File: src/rtl/ps2_host_tx.sv
// rtl/ps2_host_tx.sv - PS/2 host-to-device command transmitter (one byte per request)
// Optional single retransmit on NACK/timeout when PS2_HOST_TX_RESEND_EN is defined.
module ps2_host_tx #(
    parameter int CLK_FREQ_HZ = 10_000_000,
    parameter int INHIBIT_US  = 100,
    parameter int TIMEOUT_US  = 15000
) (
    input  logic       clk_i,
    input  logic       resetn_i,
    input  logic [7:0] data_i,
    input  logic       valid_i,
    output logic       ready_o,
    input  logic       kclk_i,
    input  logic       kdata_i,
    output logic       kclk_oe_o,
    output logic       kdata_oe_o,
    output logic       done_o,
    output logic       err_o
);

    localparam int INHIBIT_CYC = CLK_FREQ_HZ / 1_000_000 * INHIBIT_US;
    localparam int TIMEOUT_CYC = CLK_FREQ_HZ / 1_000_000 * TIMEOUT_US;
    localparam int CW          = $clog2(TIMEOUT_CYC + 1);

    // The RTS cycle is the last inhibit cycle, so INHIBIT itself lasts one cycle less.
    localparam logic [CW-1:0] INH_LAST = CW'(INHIBIT_CYC - 2);
    localparam logic [CW-1:0] TMO_LAST = CW'(TIMEOUT_CYC - 1);

    typedef enum logic [2:0] {
        S_IDLE,
        S_INHIBIT,
        S_RTS,
        S_SEND,
        S_ACK,
        S_WAIT_IDLE
    } state_t;

    state_t        state, state_n;
    logic [CW-1:0] cnt, cnt_n, cnt_inc;
    logic [3:0]    idx, idx_n;
    logic [7:0]    data_q, data_n;
    logic          par_q, par_n;
    logic          kclk_oe_q, kclk_n;
    logic          kdata_oe_q, kdata_n;
    logic          done_q, done_n;
    logic          err_q, err_n;
    logic          fail;
    logic          ready;
`ifdef PS2_HOST_TX_RESEND_EN
    logic          retry_q, retry_n;
`endif

    logic kclk_s1, kclk_s2, kclk_d;
    logic kdata_s1, kdata_s2;
    logic kclk_fall;
    logic tmo_hit;

    always_ff @(posedge clk_i or negedge resetn_i) begin
        if (!resetn_i) begin
            kclk_s1  <= 1'b1;
            kclk_s2  <= 1'b1;
            kclk_d   <= 1'b1;
            kdata_s1 <= 1'b1;
            kdata_s2 <= 1'b1;
        end else begin
            kclk_s1  <= kclk_i;
            kclk_s2  <= kclk_s1;
            kclk_d   <= kclk_s2;
            kdata_s1 <= kdata_i;
            kdata_s2 <= kdata_s1;
        end
    end

    assign kclk_fall = kclk_d & ~kclk_s2;
    assign tmo_hit   = (cnt == TMO_LAST);
    assign cnt_inc   = (cnt < TMO_LAST) ? cnt + CW'(1) : cnt;
    // Hold ready low during the pulse cycle so it rises the cycle after done/err.
    assign ready     = (state == S_IDLE) && !done_q && !err_q;

    always_ff @(posedge clk_i or negedge resetn_i) begin
        if (!resetn_i) begin
            state      <= S_IDLE;
            cnt        <= '0;
            idx        <= '0;
            data_q     <= '0;
            par_q      <= 1'b0;
            kclk_oe_q  <= 1'b0;
            kdata_oe_q <= 1'b0;
            done_q     <= 1'b0;
            err_q      <= 1'b0;
`ifdef PS2_HOST_TX_RESEND_EN
            retry_q    <= 1'b0;
`endif
        end else begin
            state      <= state_n;
            cnt        <= cnt_n;
            idx        <= idx_n;
            data_q     <= data_n;
            par_q      <= par_n;
            kclk_oe_q  <= kclk_n;
            kdata_oe_q <= kdata_n;
            done_q     <= done_n;
            err_q      <= err_n;
`ifdef PS2_HOST_TX_RESEND_EN
            retry_q    <= retry_n;
`endif
        end
    end

    always_comb begin
        state_n = state;
        cnt_n   = cnt;
        idx_n   = idx;
        data_n  = data_q;
        par_n   = par_q;
        kclk_n  = kclk_oe_q;
        kdata_n = kdata_oe_q;
        done_n  = 1'b0;
        err_n   = 1'b0;
        fail    = 1'b0;
`ifdef PS2_HOST_TX_RESEND_EN
        retry_n = retry_q;
`endif

        case (state)
            S_IDLE: begin
                kclk_n  = 1'b0;
                kdata_n = 1'b0;
                if (valid_i && ready) begin
                    data_n  = data_i;
                    par_n   = ~^data_i;
                    cnt_n   = '0;
                    kclk_n  = 1'b1;
                    state_n = S_INHIBIT;
`ifdef PS2_HOST_TX_RESEND_EN
                    retry_n = 1'b0;
`endif
                end
            end
            S_INHIBIT: begin
                kclk_n = 1'b1;
                if (cnt == INH_LAST) begin
                    kdata_n = 1'b1;
                    cnt_n   = '0;
                    state_n = S_RTS;
                end else begin
                    cnt_n = cnt_inc;
                end
            end
            S_RTS: begin
                kclk_n  = 1'b0;
                cnt_n   = '0;
                idx_n   = '0;
                state_n = S_SEND;
            end
            S_SEND: begin
                cnt_n = cnt_inc;
                if (kclk_fall) begin
                    idx_n = idx + 4'd1;
                    if (idx < 4'd8) begin
                        kdata_n = ~data_q[idx[2:0]];
                    end else if (idx == 4'd8) begin
                        kdata_n = ~par_q;
                    end else begin
                        kdata_n = 1'b0;
                        state_n = S_ACK;
                    end
                end else if (tmo_hit) begin
                    fail = 1'b1;
                end
            end
            S_ACK: begin
                cnt_n = cnt_inc;
                // An ack edge takes priority over a coinciding timeout and restarts the budget.
                if (kclk_fall) begin
                    if (!kdata_s2) begin
                        cnt_n   = '0;
                        state_n = S_WAIT_IDLE;
                    end else begin
                        fail = 1'b1;
                    end
                end else if (tmo_hit) begin
                    fail = 1'b1;
                end
            end
            S_WAIT_IDLE: begin
                cnt_n = cnt_inc;
                if (kclk_s2 && kdata_s2) begin
                    done_n  = 1'b1;
                    state_n = S_IDLE;
                end else if (tmo_hit) begin
                    fail = 1'b1;
                end
            end
            default: begin
                kclk_n  = 1'b0;
                kdata_n = 1'b0;
                state_n = S_IDLE;
            end
        endcase

        if (fail) begin
            kclk_n  = 1'b0;
            kdata_n = 1'b0;
            err_n   = 1'b1;
            state_n = S_IDLE;
`ifdef PS2_HOST_TX_RESEND_EN
            if (!retry_q) begin
                retry_n = 1'b1;
                err_n   = 1'b0;
                kclk_n  = 1'b1;
                cnt_n   = '0;
                state_n = S_INHIBIT;
            end
`endif
        end
    end

    assign ready_o    = ready;
    assign kclk_oe_o  = kclk_oe_q;
    assign kdata_oe_o = kdata_oe_q;
    assign done_o     = done_q;
    assign err_o      = err_q;

endmodule

File: config.mk
export PLATFORM = asap7
export DESIGN_NAME = ps2_host_tx
export DESIGN_NICKNAME = d
export VERILOG_FILES = /design/src/rtl/ps2_host_tx.sv
export SDC_FILE = /design/constraint.sdc
export NUM_CORES = 1
export LEC_CHECK = 0
export BUFFER_PORTS_ARGS = -buffer_cell BUFx4_ASAP7_75t_R
export CAP_MARGIN = 10
export CELL_PAD_IN_SITES_DETAIL_PLACEMENT = 1
export CELL_PAD_IN_SITES_GLOBAL_PLACEMENT = 1
export CORE_MARGIN = 1.2
export CORE_UTILIZATION = 53
export CORNER = BC
export CTS_CLUSTER_DIAMETER = 10
export CTS_CLUSTER_SIZE = 24
export DETAILED_ROUTE_END_ITERATION = 7
export GPL_TIMING_DRIVEN = 0
export PLACE_DENSITY = 0.95
export SLEW_MARGIN = 40
export SYNTH_ARGS = -nofsm -noshare
export SYNTH_HDL_FRONTEND = slang
export SYNTH_SLANG_ARGS = --single-unit
File: constraint.sdc
# times in ps, capacitances in fF
create_clock -name clk_i -period 510 [get_ports clk_i]
set_clock_uncertainty 5 [all_clocks]
set_input_delay 0 -clock clk_i [delete_from_list [all_inputs] [get_ports clk_i]]
set_output_delay 0 -clock clk_i [all_outputs]
set_load 5 [all_outputs]
==> results of run 1 <==
-- area by class of cell --
type / instances / share of cell area [%]
Buffer: 9 / 1.46
Clock buffer: 5 / 0.813
Clock inverter: 3 / 0.520
Inverter: 35 / 3.48
Multi-Input combinational cell: 168 / 39.9
Sequential cell: 43 / 36.3
Tap cell: 60 / 3.90
Tie cell: 43 / 4.19
Timing Repair Buffer: 51 / 9.40
-- registers in the layout (all words and copies together), names as in the netlist, 3 cells and up --
name    count
idx         4
data_q      8
state       3
cnt        18
-- worst register-to-register path, delay by kind of cell (launching register included) --
family,cells,stage delay [ps]
XOR/XNOR,1,25
buffers and inverters,1,28
AND/OR/NAND/NOR,2,36
AO/OA/AOI/OAI,3,84
flip-flops,1,61
-- worst paths after layout --
check | cells after the start | slack [ps] | start | to
hold / removal | 5 | 2 | kdata_i | kdata_s1
hold reg to reg | 1 | 29 | kdata_s1 | kdata_s2
setup / recovery | 7 | 261 | cnt[11] | cnt[8]
max in group asynchronous | 3 | 438 | resetn_i | kclk_d
setup reg to reg | 7 | 261 | cnt[11] | cnt[8]
min in group asynchronous | 3 | 4 | resetn_i | idx[3]
-- power by group through the flow --
stage / Combinational, mW / Sequential, mW / Clock, mW
after floorplan: 0.215 / 0.155 / 0
after global placement: 0.247 / 0.158 / 0
after global routing: 0.290 / 0.158 / 0.0667
after CTS: 0.271 / 0.156 / 0.0622
after detailed placement: 0.251 / 0.159 / 0
final: 0.279 / 0.157 / 0.0634
-- metal layers --
layer	wire [microns]	global-route usage [%]
M7	0	0
M6	0	0
M5	37	3.39
M4	71	2.33
M2	294	20.5
M3	479	22.4
-- cells by family (layout without fill, tap and decap cells) --
logic type             after synthesis  after routing  share of synthesized area, %
AND/OR/NAND/NOR                     97             97                          24.7
buffers and inverters               44            103                          6.08
flip-flops                          43             43                          44.7
XOR/XNOR                            24             24                          10.6
AO/OA/AOI/OAI                       47             47                          13.8
other                                1             43                         0.120
-- cells in the final DEF (no fill, tap or decap), types with 2 or more instances in the layout --
master	Yosys	layout
AND2x2_ASAP7_75t_R	21	21
AND3x1_ASAP7_75t_R	18	18
AND4x1_ASAP7_75t_R	10	10
AND5x1_ASAP7_75t_R	3	3
AO21x1_ASAP7_75t_R	18	18
AO32x1_ASAP7_75t_R	2	2
BUFx2_ASAP7_75t_R	9	48
BUFx4_ASAP7_75t_R	0	17
DFFASRHQNx1_ASAP7_75t_R	43	43
INVx1_ASAP7_75t_R	33	33
INVx2_ASAP7_75t_R	2	2
INVx3_ASAP7_75t_R	0	2
NAND2x1_ASAP7_75t_R	12	12
NOR2x1_ASAP7_75t_R	15	15
NOR3x1_ASAP7_75t_R	2	2
OA211x2_ASAP7_75t_R	11	11
OA21x2_ASAP7_75t_R	6	6
OAI21x1_ASAP7_75t_R	5	5
OR2x2_ASAP7_75t_R	2	2
OR3x1_ASAP7_75t_R	8	8
OR4x1_ASAP7_75t_R	3	3
OR5x1_ASAP7_75t_R	3	3
TIEHIx1_ASAP7_75t_R	1	43
XNOR2x2_ASAP7_75t_R	23	23
-- through the flow --
step           hold slack, ps  setup WS, ps  instance area [sq um]  utilization [%]  power (mW)
2_1_floorplan           -30.8           286                   38.3                -       0.370
3_3_place_gp             1.26           270                   41.8             62.8       0.405
3_5_place_dp             1.39           268                   41.8             62.8       0.410
4_1_cts                  2.10           264                   44.8             67.5       0.489
5_1_grt                 0.404           255                   44.8             67.5       0.515
6_report                 1.95           261                   44.8             67.5       0.499
==> results.md, run 1 <==
- Status: finished, final reports clean
- Antenna viol nets, final: 0
- Area grow syn2layout: 23.0%
- Total number of H-tree levels: 2
- CTS Sinks: 43
- Most common library cells after synthesis: DFFASRHQNx1_ASAP7_75t_R, INVx1_ASAP7_75t_R, XNOR2x2_ASAP7_75t_R
- Starting density of the core: roughly 55%
- Die width: 10.7 microns
- Critical path cell sequence: OA211x2 -> OA211x2 -> OA222x2 -> BUFx2 -> NAND2x1 -> XNOR2x2 -> AND2x2
- Buffering stage count on the worst path with inverters included: 1
- Number of primary I/O pins: 18
- Total placed cells including tap cells: ~380
- Largest area contributor in the synthesized netlist: DFFASRHQNx1_ASAP7_75t_R
- Drt first-iter violations: 92
- Die height: ~11 microns
- Sequential cell fraction of total power: between 30% and 40%
- Worst voltage drop across the vdd grid: about 2.6 mV
- Most common cell in the synthesized netlist: DFFASRHQNx1_ASAP7_75t_R
- Via count of the first global-routing pass: roughly 2700
- DIE AREA: about 110 sq um
- DRC: 0
- Net Sw Power: around 0.21 mW
- Fraction of final layout cells sized beyond drive strength 1: 38.4%
- Number of nets in the layout: roughly 370
- Kind of launch point of the worst setup path: flip-flop
- TritonCTS clock tree: built
- Unrepaired setup endpoints after global routing: false
- Total congestion overflow: 0
- Leak pwr: around 23 nW
- Final WL: 882 microns
- Quantity of hold-fixing buffers added after cts: 34
- Via count normalized by instance count: approximately 6.6
- Share of Yosys cell area claimed by the top area cell type: between 40 and 50%
- First-pass DRT Iterations: 4
- Critical path endpoint category: flip-flop
- Distinct cells, synth: 28
- Setup-failing EPs final: 0
- Total of cells resized after clock tree synthesis: 0
- Number of warning messages in the yosys log: 1
- Multi-input logic area: around 18 sq um
- Final Instance Count excl. Fillers: around 420
- Final count of pins violating max slew: 0
- Overall track demand over capacity in global routing: between 10% and 20%
- Post-detailed-route wirelength per cell: between 2 and 2.5 microns
- Clock Tree Root: BUFx2_ASAP7_75t_R
- Fmax: ~4000 MHz
- Post-synthesis area per instance: about 0.14 sq um
- Dominant delay contributor by cell family on the critical path: compound AO/OA/AOI/OAI gates
- Hold/Removal Path Class: in2reg
- Time the final worst path needs with I/O delays and setup: roughly 250 ps
- Half-perimeter wire length of the detailed placement result: 508 microns
- Number of instances in the synthesized netlist: around 260
- Worst EP arrival: roughly 270 ps
- Maximum root-to-sink buffer count: 2
- Sequential cell area: 16.3 sq um
- Via Count: ~2700
- CTS clock-pin slew for the worst setup and hold paths: 34 ps
- Fraction of power spent switching nets: a little over two fifths
- Cell area power density: around 11000 nW/um^2
- Max Fanout on Critical Path: 10
- Cell with the most instances on the worst path: OA211x2_ASAP7_75t_R
- Routability-driven placement congestion ratio: between 0.5 and 0.6
- Maximum number of pins on one net before global-route repair: 44
- Max_slew headroom: between 50% and 60%
- Critical path data required time: 536 ps
- Total setup buffers inserted after CTS: 0
- Share of total power in the clock network: ~13%
- Portion of total power attributed to combinational logic: 55.8%
- Core Region: 66.5 sq um
- Crit-path max cell delay: about 61 ps
- Int Pwr: 0.291 mW
- Wire length of the first global-routing pass: 1.41 mm
- Cell Rows: 30
- Number of max-capacitance violations reported: 0
- Buffers on Ports: 17
- Main area contributors after synthesis: DFFASRHQNx1_ASAP7_75t_R, XNOR2x2_ASAP7_75t_R, AND2x2_ASAP7_75t_R
- Crit path max-delay cell type: DFFASRHQNx1_ASAP7_75t_R
- Post-synthesis sequential element count: 43
- Async set-or-reset flop fraction in the synthesized netlist: 100%
- Clock network latency to the later pin of the worst-skew pair: 43 ps
- # fillers: 530
- Num CTS Buffers: 5
- Inserted Diodes: 0
- Synth Flop Type: DFFASRHQNx1_ASAP7_75t_R
- Post-synthesis sequential area ratio: about 45%
- Final-report hold violation count: 0
- Sum of negative setup slack: 0 ps
- Worst-margin pin slew: around 140 ps
- Portion of the clock cycle consumed by the worst path in the final layout: between 40% and 50%
- Worst Path Class, Setup: reg2reg
- Cell area after technology mapping: roughly 36 sq um
Power figures use the tool's default switching activity.
==> run 2, diff against run 1 <==
--- a/config.mk
+++ b/config.mk
@@ -10,13 +10,13 @@
 export CELL_PAD_IN_SITES_DETAIL_PLACEMENT = 1
 export CELL_PAD_IN_SITES_GLOBAL_PLACEMENT = 1
 export CORE_MARGIN = 1.2
-export CORE_UTILIZATION = 53
+export CORE_UTILIZATION = 49
 export CORNER = BC
 export CTS_CLUSTER_DIAMETER = 10
 export CTS_CLUSTER_SIZE = 24
 export DETAILED_ROUTE_END_ITERATION = 7
 export GPL_TIMING_DRIVEN = 0
-export PLACE_DENSITY = 0.95
+export PLACE_DENSITY = 0.92
 export SLEW_MARGIN = 40
 export SYNTH_ARGS = -nofsm -noshare
 export SYNTH_HDL_FRONTEND = slang
==> constraint.sdc (replaced) <==
# times in ps, capacitances in fF
create_clock -name clk_i -period 240 [get_ports clk_i]
set_clock_uncertainty 5 [all_clocks]
set_input_delay 0 -clock clk_i [delete_from_list [all_inputs] [get_ports clk_i]]
set_output_delay 0 -clock clk_i [all_outputs]
set_load 5 [all_outputs]
==> run 2 against run 1 <==
Routed wire length shrank 2.7%. Final cell count rose by 3.1%. Total power rose by 120%. Core utilization decreased by 2.7 points. Cell area is 3.1% higher. Register-to-register slack got worse by 260 ps. Flip-flop and latch count unchanged. Via count rose by 1.9%. Maximum frequency increased by 5.8%. Clock power up 140%. Sequential power rose by 110%.
==> results.md, run 2 (synthesized netlist as in run 1, its figures left out) <==
- Status: finished, final reports clean (unchanged)
- Buffers on Ports: 17 (unchanged)
- CTS clock-pin slew for the worst setup and hold paths: 37 ps (was 34 ps)
- Kind of launch point of the worst setup path: flip-flop (unchanged)
- Maximum number of pins on one net before global-route repair: 44 (unchanged)
- Drt first-iter violations: 92 (unchanged)
- Worst voltage drop across the vdd grid: 5.33 mV (was 2.64 mV)
- Leak pwr: 24.4 nW (was 22.8 nW)
- TritonCTS clock tree: built (unchanged)
- Multi-input logic area: 17.9 sq um (about the same)
- Final-report hold violation count: 0 (unchanged)
- Cell area power density: 23600 nW/um^2 (was 11100 nW/um^2)
- # fillers: 533 (was 530)
- Overall track demand over capacity in global routing: 8.50% (was 10.0%)
- Final WL: 858 microns (was 882 microns)
- Hold/Removal Path Class: in2reg (unchanged)
- Number of primary I/O pins: 18 (unchanged)
- Total congestion overflow: 0 (unchanged)
- Cell Rows: 31 (was 30)
- DRC: 0 (unchanged)
- Clock Tree Root: BUFx2_ASAP7_75t_R (unchanged)
- Antenna viol nets, final: 0 (unchanged)
- CTS Sinks: 43 (unchanged)
- Die width: 11.0 microns (was 10.7 microns)
- Net Sw Power: 0.452 mW (was 0.209 mW)
- Buffering stage count on the worst path with inverters included: 1 (unchanged)
- Setup-failing EPs final: 0 (unchanged)
- Clock network latency to the later pin of the worst-skew pair: 44 ps (was 43 ps)
- Worst Path Class, Setup: reg2reg (unchanged)
- Fmax: 4250 MHz (was 4020 MHz)
- Portion of total power attributed to combinational logic: 56.2% (was 55.8%)
- Wire length of the first global-routing pass: 1.32 mm (was 1.41 mm)
- Maximum root-to-sink buffer count: 2 (unchanged)
- Half-perimeter wire length of the detailed placement result: 492 microns (was 508 microns)
- Highest-count cells in the layout ignoring fill and taps: BUFx2_ASAP7_75t_R, DFFASRHQNx1_ASAP7_75t_R, TIEHIx1_ASAP7_75t_R (unchanged)
- Sum of negative setup slack: 0 ps (unchanged)
- Routability-driven placement congestion ratio: 0.567 (was 0.556)
- Sequential cell fraction of total power: 30.1% (was 31.5%)
- Max Fanout on Critical Path: 5 (was 10)
- Dominant delay contributor by cell family on the critical path: simple AND/OR/NAND/NOR gates (was compound AO/OA/AOI/OAI gates)
- Final count of pins violating max slew: 0 (unchanged)
- Via count normalized by instance count: 6.48 (was 6.56)
- Crit path max-delay cell type: DFFASRHQNx1_ASAP7_75t_R (unchanged)
- Critical path data required time: 264 ps (was 536 ps)
- Max_slew headroom: 54.7% (was 54.8%)
- Starting density of the core: 51.0% (was 54.8%)
- Via Count: 2788 (was 2737)
- Die height: 11.0 microns (was 10.7 microns)
- Post-detailed-route wirelength per cell: 2.00 microns (was 2.12 microns)
- Total design power: 1.09 mW (was 0.499 mW)
- Int Pwr: 0.638 mW (was 0.291 mW)
- Number of cells on the worst reg-to-reg path: 7 (unchanged)
- Crit-path max cell delay: 54 ps (was 61 ps)
- Fraction of final layout cells sized beyond drive strength 1: 41.0% (was 38.4%)
- Number of nets in the layout: 380 (was 369)
- Unrepaired setup endpoints after global routing: false (unchanged)
- Portion of the clock cycle consumed by the worst path in the final layout: 98.0% (was 48.8%)
- Final core utilization: 64.7% (was 67.5%)
- Sequential cell area: 16.3 sq um (unchanged)
- Total number of H-tree levels: 2 (unchanged)
- Time the final worst path needs with I/O delays and setup: 235 ps (was 249 ps)
- Registers with the most flip-flops: cnt: 18 flops, data_q: 8 flops, idx: 4 flops (unchanged)
- Via count of the first global-routing pass: 2727 (was 2661)
- Number of max-capacitance violations reported: 0 (unchanged)
- Worst-margin pin slew: 145 ps (about the same)
- Critical path endpoint category: flip-flop (unchanged)
- Largest register FFs: 18 (unchanged)
- Fraction of power spent switching nets: 41.5% (was 41.8%)
- Area grow syn2layout: 26.8% (was 23.0%)
- First-pass DRT Iterations: 4 (unchanged)
- Inserted Diodes: 0 (unchanged)
- Most frequent standard cell in the layout excluding fill and tap cells: BUFx2_ASAP7_75t_R (unchanged)
- Top reg by flops: cnt (unchanged)
- Num CTS Buffers: 5 (unchanged)
- DIE AREA: 122 sq um (was 114 sq um)
- Core Region: 71.4 sq um (was 66.5 sq um)
- Worst Hold Path Cells: 5 (unchanged)
- Worst EP arrival: 260 ps (was 275 ps)
- Total number of cells along the worst setup path: 7 (unchanged)
- Share of total power in the clock network: 13.7% (was 12.7%)
- Critical path cell sequence: OR4x1 -> OR5x1 -> OR3x1 -> AO21x2 -> INVx2 -> OA21x2 -> AO21x1 (was OA211x2 -> OA211x2 -> OA222x2 -> BUFx2 -> NAND2x1 -> XNOR2x2 -> AND2x2)
run 2: changes by cell type in the layout (fill, tap and decap cells not counted):
cell,previous run,this run
INVx5_ASAP7_75t_R,0,2
INVx4_ASAP7_75t_R,1,0
AND3x1_ASAP7_75t_R,18,17
CKINVDCx5p33_ASAP7_75t_R,0,1
AND4x2_ASAP7_75t_R,0,1
AND3x2_ASAP7_75t_R,0,1
INVx2_ASAP7_75t_R,2,3
INVx3_ASAP7_75t_R,2,0
BUFx3_ASAP7_75t_R,0,10
BUFx4f_ASAP7_75t_R,0,1
AND4x1_ASAP7_75t_R,10,9
INVx1_ASAP7_75t_R,33,32
run 2: final timing paths:
check                          start        end  slack (ps)
setup / recovery              cnt[0]   state[1]           5
hold / removal             data_i[7]  data_q[7]           3
setup reg to reg              cnt[0]   state[1]           5
hold reg to reg             kdata_s1   kdata_s2          27
max in group asynchronous   resetn_i    kclk_s1         168
min in group asynchronous   resetn_i     idx[2]           5
run 2: final cells by class:
type,count,area share [%]
Buffer,8,1.36
Clock inverter,3,1.14
Clock buffer,5,0.788
Tap cell,62,3.91
Tie cell,43,4.07
Multi-Input combinational cell,168,38.8
Timing Repair Buffer,63,11.3
Inverter,35,3.41
Sequential cell,43,35.3
run 2: tightest hold or removal path: stages:
cell	delay, ps
BUFx2_ASAP7_75t_R	10
BUFx4_ASAP7_75t_R	18
BUFx2_ASAP7_75t_R	13
AO21x1_ASAP7_75t_R	14
BUFx2_ASAP7_75t_R	13
run 2: power by group through the flow:
stage	sequential [mW]	combinational (mW)	clock (mW)
3_3_place_gp	0.335	0.525	0
2_1_floorplan	0.330	0.456	0
4_1_cts	0.326	0.589	0.148
6_report	0.328	0.613	0.149
5_1_grt	0.330	0.636	0.156
3_5_place_dp	0.337	0.533	0
run 2: timing repair:
action                                  in CTS  in global routing
endpoints found under the setup margin      11                 22
hold buffers                                36                  0
gates resized for setup                      1                  4
pin swaps                                    0                  2
setup buffers                                5                  5
endpoints found under the hold margin       53                  0
run 2: metal layers:
metal  wire [microns]  up-vias  global-route usage (%)
M2                294     1592                    17.0
M5                 16        0                    2.03
M3                491      143                    20.3
M7                  0        -                       0
M1                  -     1040                       -
M4                 55       13                    1.41
M6                  0        0                       0
run 2: through the flow:
stage,hold WS [ps],setup slack [ps],cell area (sq um),std cells
after floorplan,-30.8,15.7,38.3,298
after global placement,1.31,0.855,41.8,377
after detailed placement,1.30,0.502,41.8,377
after CTS,2.12,0.0174,45.8,426
after global routing,1.18,0.0260,46.2,430
final,3.42,4.75,46.2,430
==> run 3, diff against run 2 <==
--- a/config.mk
+++ b/config.mk
@@ -16,6 +16,7 @@
 export CTS_CLUSTER_SIZE = 24
 export DETAILED_ROUTE_END_ITERATION = 7
 export GPL_TIMING_DRIVEN = 0
+export HOLD_SLACK_MARGIN = 6.0
 export PLACE_DENSITY = 0.92
 export SLEW_MARGIN = 40
 export SYNTH_ARGS = -nofsm -noshare
==> run 3 against run 2 <==
Count of clock-buffer cells in the layout unchanged. Die area unchanged. Highest routed layer unchanged. Via count up 7.7%. Routed wire length up 15%. Critical path type unchanged. Largest cell class unchanged. Total power up 0.88%. First-iteration DRC count down 35%. Register-to-register slack worse by 4 ps.
==> results.md, run 3 (synthesized netlist as in run 1, its figures left out) <==
- Final Instance Count excl. Fillers: 443 (was 430)
- Min-Delay Startpoint: kclk_i (was data_i[7])
- Final WL: 990 microns (was 858 microns)
- Portion of the clock cycle consumed by the worst path in the final layout: 99.5% (was 98.0%)
- Drt first-iter violations: 60 (was 92)
- Worst voltage drop across the vdd grid: 6.09 mV (was 5.33 mV)
- Core Region: 71.4 sq um (unchanged)
- Registers with the most flip-flops: cnt: 18 flops, data_q: 8 flops, idx: 4 flops (unchanged)
- M2 global-route usage: 19.9% (was 17.0%)
- Total design power: 1.10 mW (was 1.09 mW)
- Setup slack on the worst flop-to-flop path: 1 ps (was 5 ps)
- Clock Tree Root: BUFx2_ASAP7_75t_R (unchanged)
- Final count of pins violating max slew: 0 (unchanged)
- Maximum number of pins on one net before global-route repair: 44 (unchanged)
- Worst setup slack after placement: 0.502 ps (unchanged)
- Cell area power density: 23300 nW/um^2 (was 23600 nW/um^2)
- Maximum root-to-sink buffer count: 2 (unchanged)
- Clock network latency to the later pin of the worst-skew pair: 46 ps (was 44 ps)
- Worst-margin pin slew: 144 ps (was 145 ps)
- Kind of launch point of the worst setup path: flip-flop (unchanged)
- Post-detailed-route wirelength per cell: 2.23 microns (was 2.00 microns)
- Hold/Removal Path Class: in2reg (unchanged)
- Worst EP arrival: 265 ps (was 260 ps)
- DIE AREA: 122 sq um (unchanged)
- M4 track demand over resource: 1.44% (was 1.41%)
- Area grow syn2layout: 29.6% (was 26.8%)
- Die width: 11.0 microns (unchanged)
- Half-perimeter wire length of the detailed placement result: 492 microns (unchanged)
- Fmax: 4190 MHz (was 4250 MHz)
- Die height: 11.0 microns (unchanged)
- Cell Rows: 31 (unchanged)
- First-pass DRT Iterations: 5 (was 4)
- CTS Sinks: 43 (unchanged)
- Antenna viol nets, final: 0 (unchanged)
- CTS clock-pin slew for the worst setup and hold paths: 40 ps (was 37 ps)
- Leak pwr: 25.5 nW (was 24.4 nW)
- Launch instance of the worst register-to-register path: cnt[16] (was cnt[0])
- Largest register FFs: 18 (unchanged)
- # fillers: 547 (was 533)
- Via count normalized by instance count: 6.78 (was 6.48)
- Number of primary I/O pins: 18 (unchanged)
- TritonCTS clock tree: built (unchanged)
- Wire length of the first global-routing pass: 1.46 mm (was 1.32 mm)
- Via count of the first global-routing pass: 2758 (was 2727)
- Via Count: 3002 (was 2788)
- Busiest metal layer after global routing: M3 (unchanged)
- Total number of H-tree levels: 2 (unchanged)
- Max Fanout on Critical Path: 10 (was 5)
- Time the final worst path needs with I/O delays and setup: 239 ps (was 235 ps)
- Total congestion overflow: 0 (unchanged)
- Number of max-capacitance violations reported: 0 (unchanged)
- Overall track demand over capacity in global routing: 9.51% (was 8.50%)
- Crit-path max cell delay: 55 ps (was 54 ps)
- Fraction of final layout cells sized beyond drive strength 1: 43.0% (was 41.0%)
- Number of nets in the layout: 393 (was 380)
- Routability-driven placement congestion ratio: 0.567 (unchanged)
- Top reg by flops: cnt (unchanged)
- Inserted Diodes: 0 (unchanged)
- Buffers on Ports: 17 (unchanged)
- Critical path data required time: 266 ps (was 264 ps)
- DRC: 0 (unchanged)
- Setup-failing EPs final: 0 (unchanged)
- Total placed cells including tap cells: 377 (unchanged)
- Critical path cell sequence: AND5x1 -> NAND2x1 -> OA222x2 -> BUFx3 -> AND3x1 -> XNOR2x2 -> AND2x2 (was OR4x1 -> OR5x1 -> OR3x1 -> AO21x2 -> INVx2 -> OA21x2 -> AO21x1)
- Status: finished, final reports clean (unchanged)
- M3 Resource Use GR: 22.2% (was 20.3%)
- Crit path max-delay cell type: DFFASRHQNx1_ASAP7_75t_R (unchanged)
- Critical path origin: cnt[16] (was cnt[0])
- Worst Path Class, Setup: reg2reg (unchanged)
- Highest-count cells in the layout ignoring fill and taps: BUFx2_ASAP7_75t_R, DFFASRHQNx1_ASAP7_75t_R, TIEHIx1_ASAP7_75t_R (unchanged)
- Sum of negative setup slack: 0 ps (unchanged)
- Critical path endpoint category: flip-flop (unchanged)
- Setup slack after layout: 1.15 ps (was 4.75 ps)
- Num CTS Buffers: 5 (unchanged)
- Max_slew headroom: 54.9% (was 54.7%)
- Most frequent standard cell in the layout excluding fill and tap cells: BUFx2_ASAP7_75t_R (unchanged)
- Starting density of the core: 51.0% (unchanged)
- Final core utilization: 66.2% (was 64.7%)
- Final-report hold violation count: 0 (unchanged)
- Sequential cell area: 16.3 sq um (unchanged)
- Multi-input logic area: 18.0 sq um (was 17.9 sq um)
==> run 3: changes by cell type in the layout (fill, tap and decap cells not counted) <==
| cell | change |
|---|---|
| AND4x1_ASAP7_75t_R | +1 |
| AND4x2_ASAP7_75t_R | -1 |
| BUFx2_ASAP7_75t_R | +9 |
| BUFx3_ASAP7_75t_R | +5 |
| BUFx4f_ASAP7_75t_R | -1 |
| NAND2x1_ASAP7_75t_R | -1 |
| NAND2x2_ASAP7_75t_R | +1 |
==> run 3: layout make-up <==
class,count,area share [%]
multi-input cells,168,38.0
well taps,62,3.83
clock buffers,5,0.771
clock inverters,3,1.11
inverters,35,3.33
flip-flops and latches,43,34.5
repair buffers,76,13.2
tie cells,43,3.98
plain buffers,8,1.27
==> run 3: routing by layer <==
layer / wire [microns] / up-vias / share of wire (%)
M7: 0 / - / 0
M6: 0 / 0 / 0
M5: 19 / 0 / 1.9
M4: 81 / 20 / 8.2
M3: 551 / 212 / 56
M2: 338 / 1704 / 34
M1: - / 1066 / -
==> run 3: power by group <==
group	switching, mW	total [mW]	internal, mW
Sequential	0.0448	0.330	0.285
Combinational	0.309	0.619	0.311
Clock	0.109	0.150	0.0412
Total	0.463	1.10	0.637
==> run 3: path summary, 6_finish.rpt <==
path                            end  cells after the start
max                          cnt[9]                      7
min                         kclk_s1                      6
max reg2reg                  cnt[9]                      7
min reg2reg                kdata_s2                      1
max in group asynchronous  kdata_s2                      4
min in group asynchronous    cnt[0]                      4
==> run 3: metrics by stage <==
| step | cell area [sq um] | hold slack (ps) |
|---|---|---|
| CTS | 46.5 | 10.7 |
| detailed placement | 41.8 | 1.30 |
| floorplan | 38.3 | -30.8 |
| finish | 47.3 | 10.2 |
| global route | 47.3 | 9.18 |
| global placement | 41.8 | 1.31 |
==> run 3: what timing repair did <==
item / in CTS / in global routing
setup buffers: 5 / 9
setup endpoints to repair: 11 / 23
gates resized for setup: 1 / 3
pin swaps: 0 / 3
hold buffers: 45 / 0
hold endpoints to repair: 53 / 0
==> run 3: critical path, delay by kind of cell, from the launching register on <==
| family | cells | cell delay, ps |
|---|---|---|
| AND/OR/NAND/NOR | 4 | 83 |
| flip-flops | 1 | 55 |
| AO/OA/AOI/OAI | 1 | 35 |
| XOR/XNOR | 1 | 22 |
| buffers and inverters | 1 | 24 |
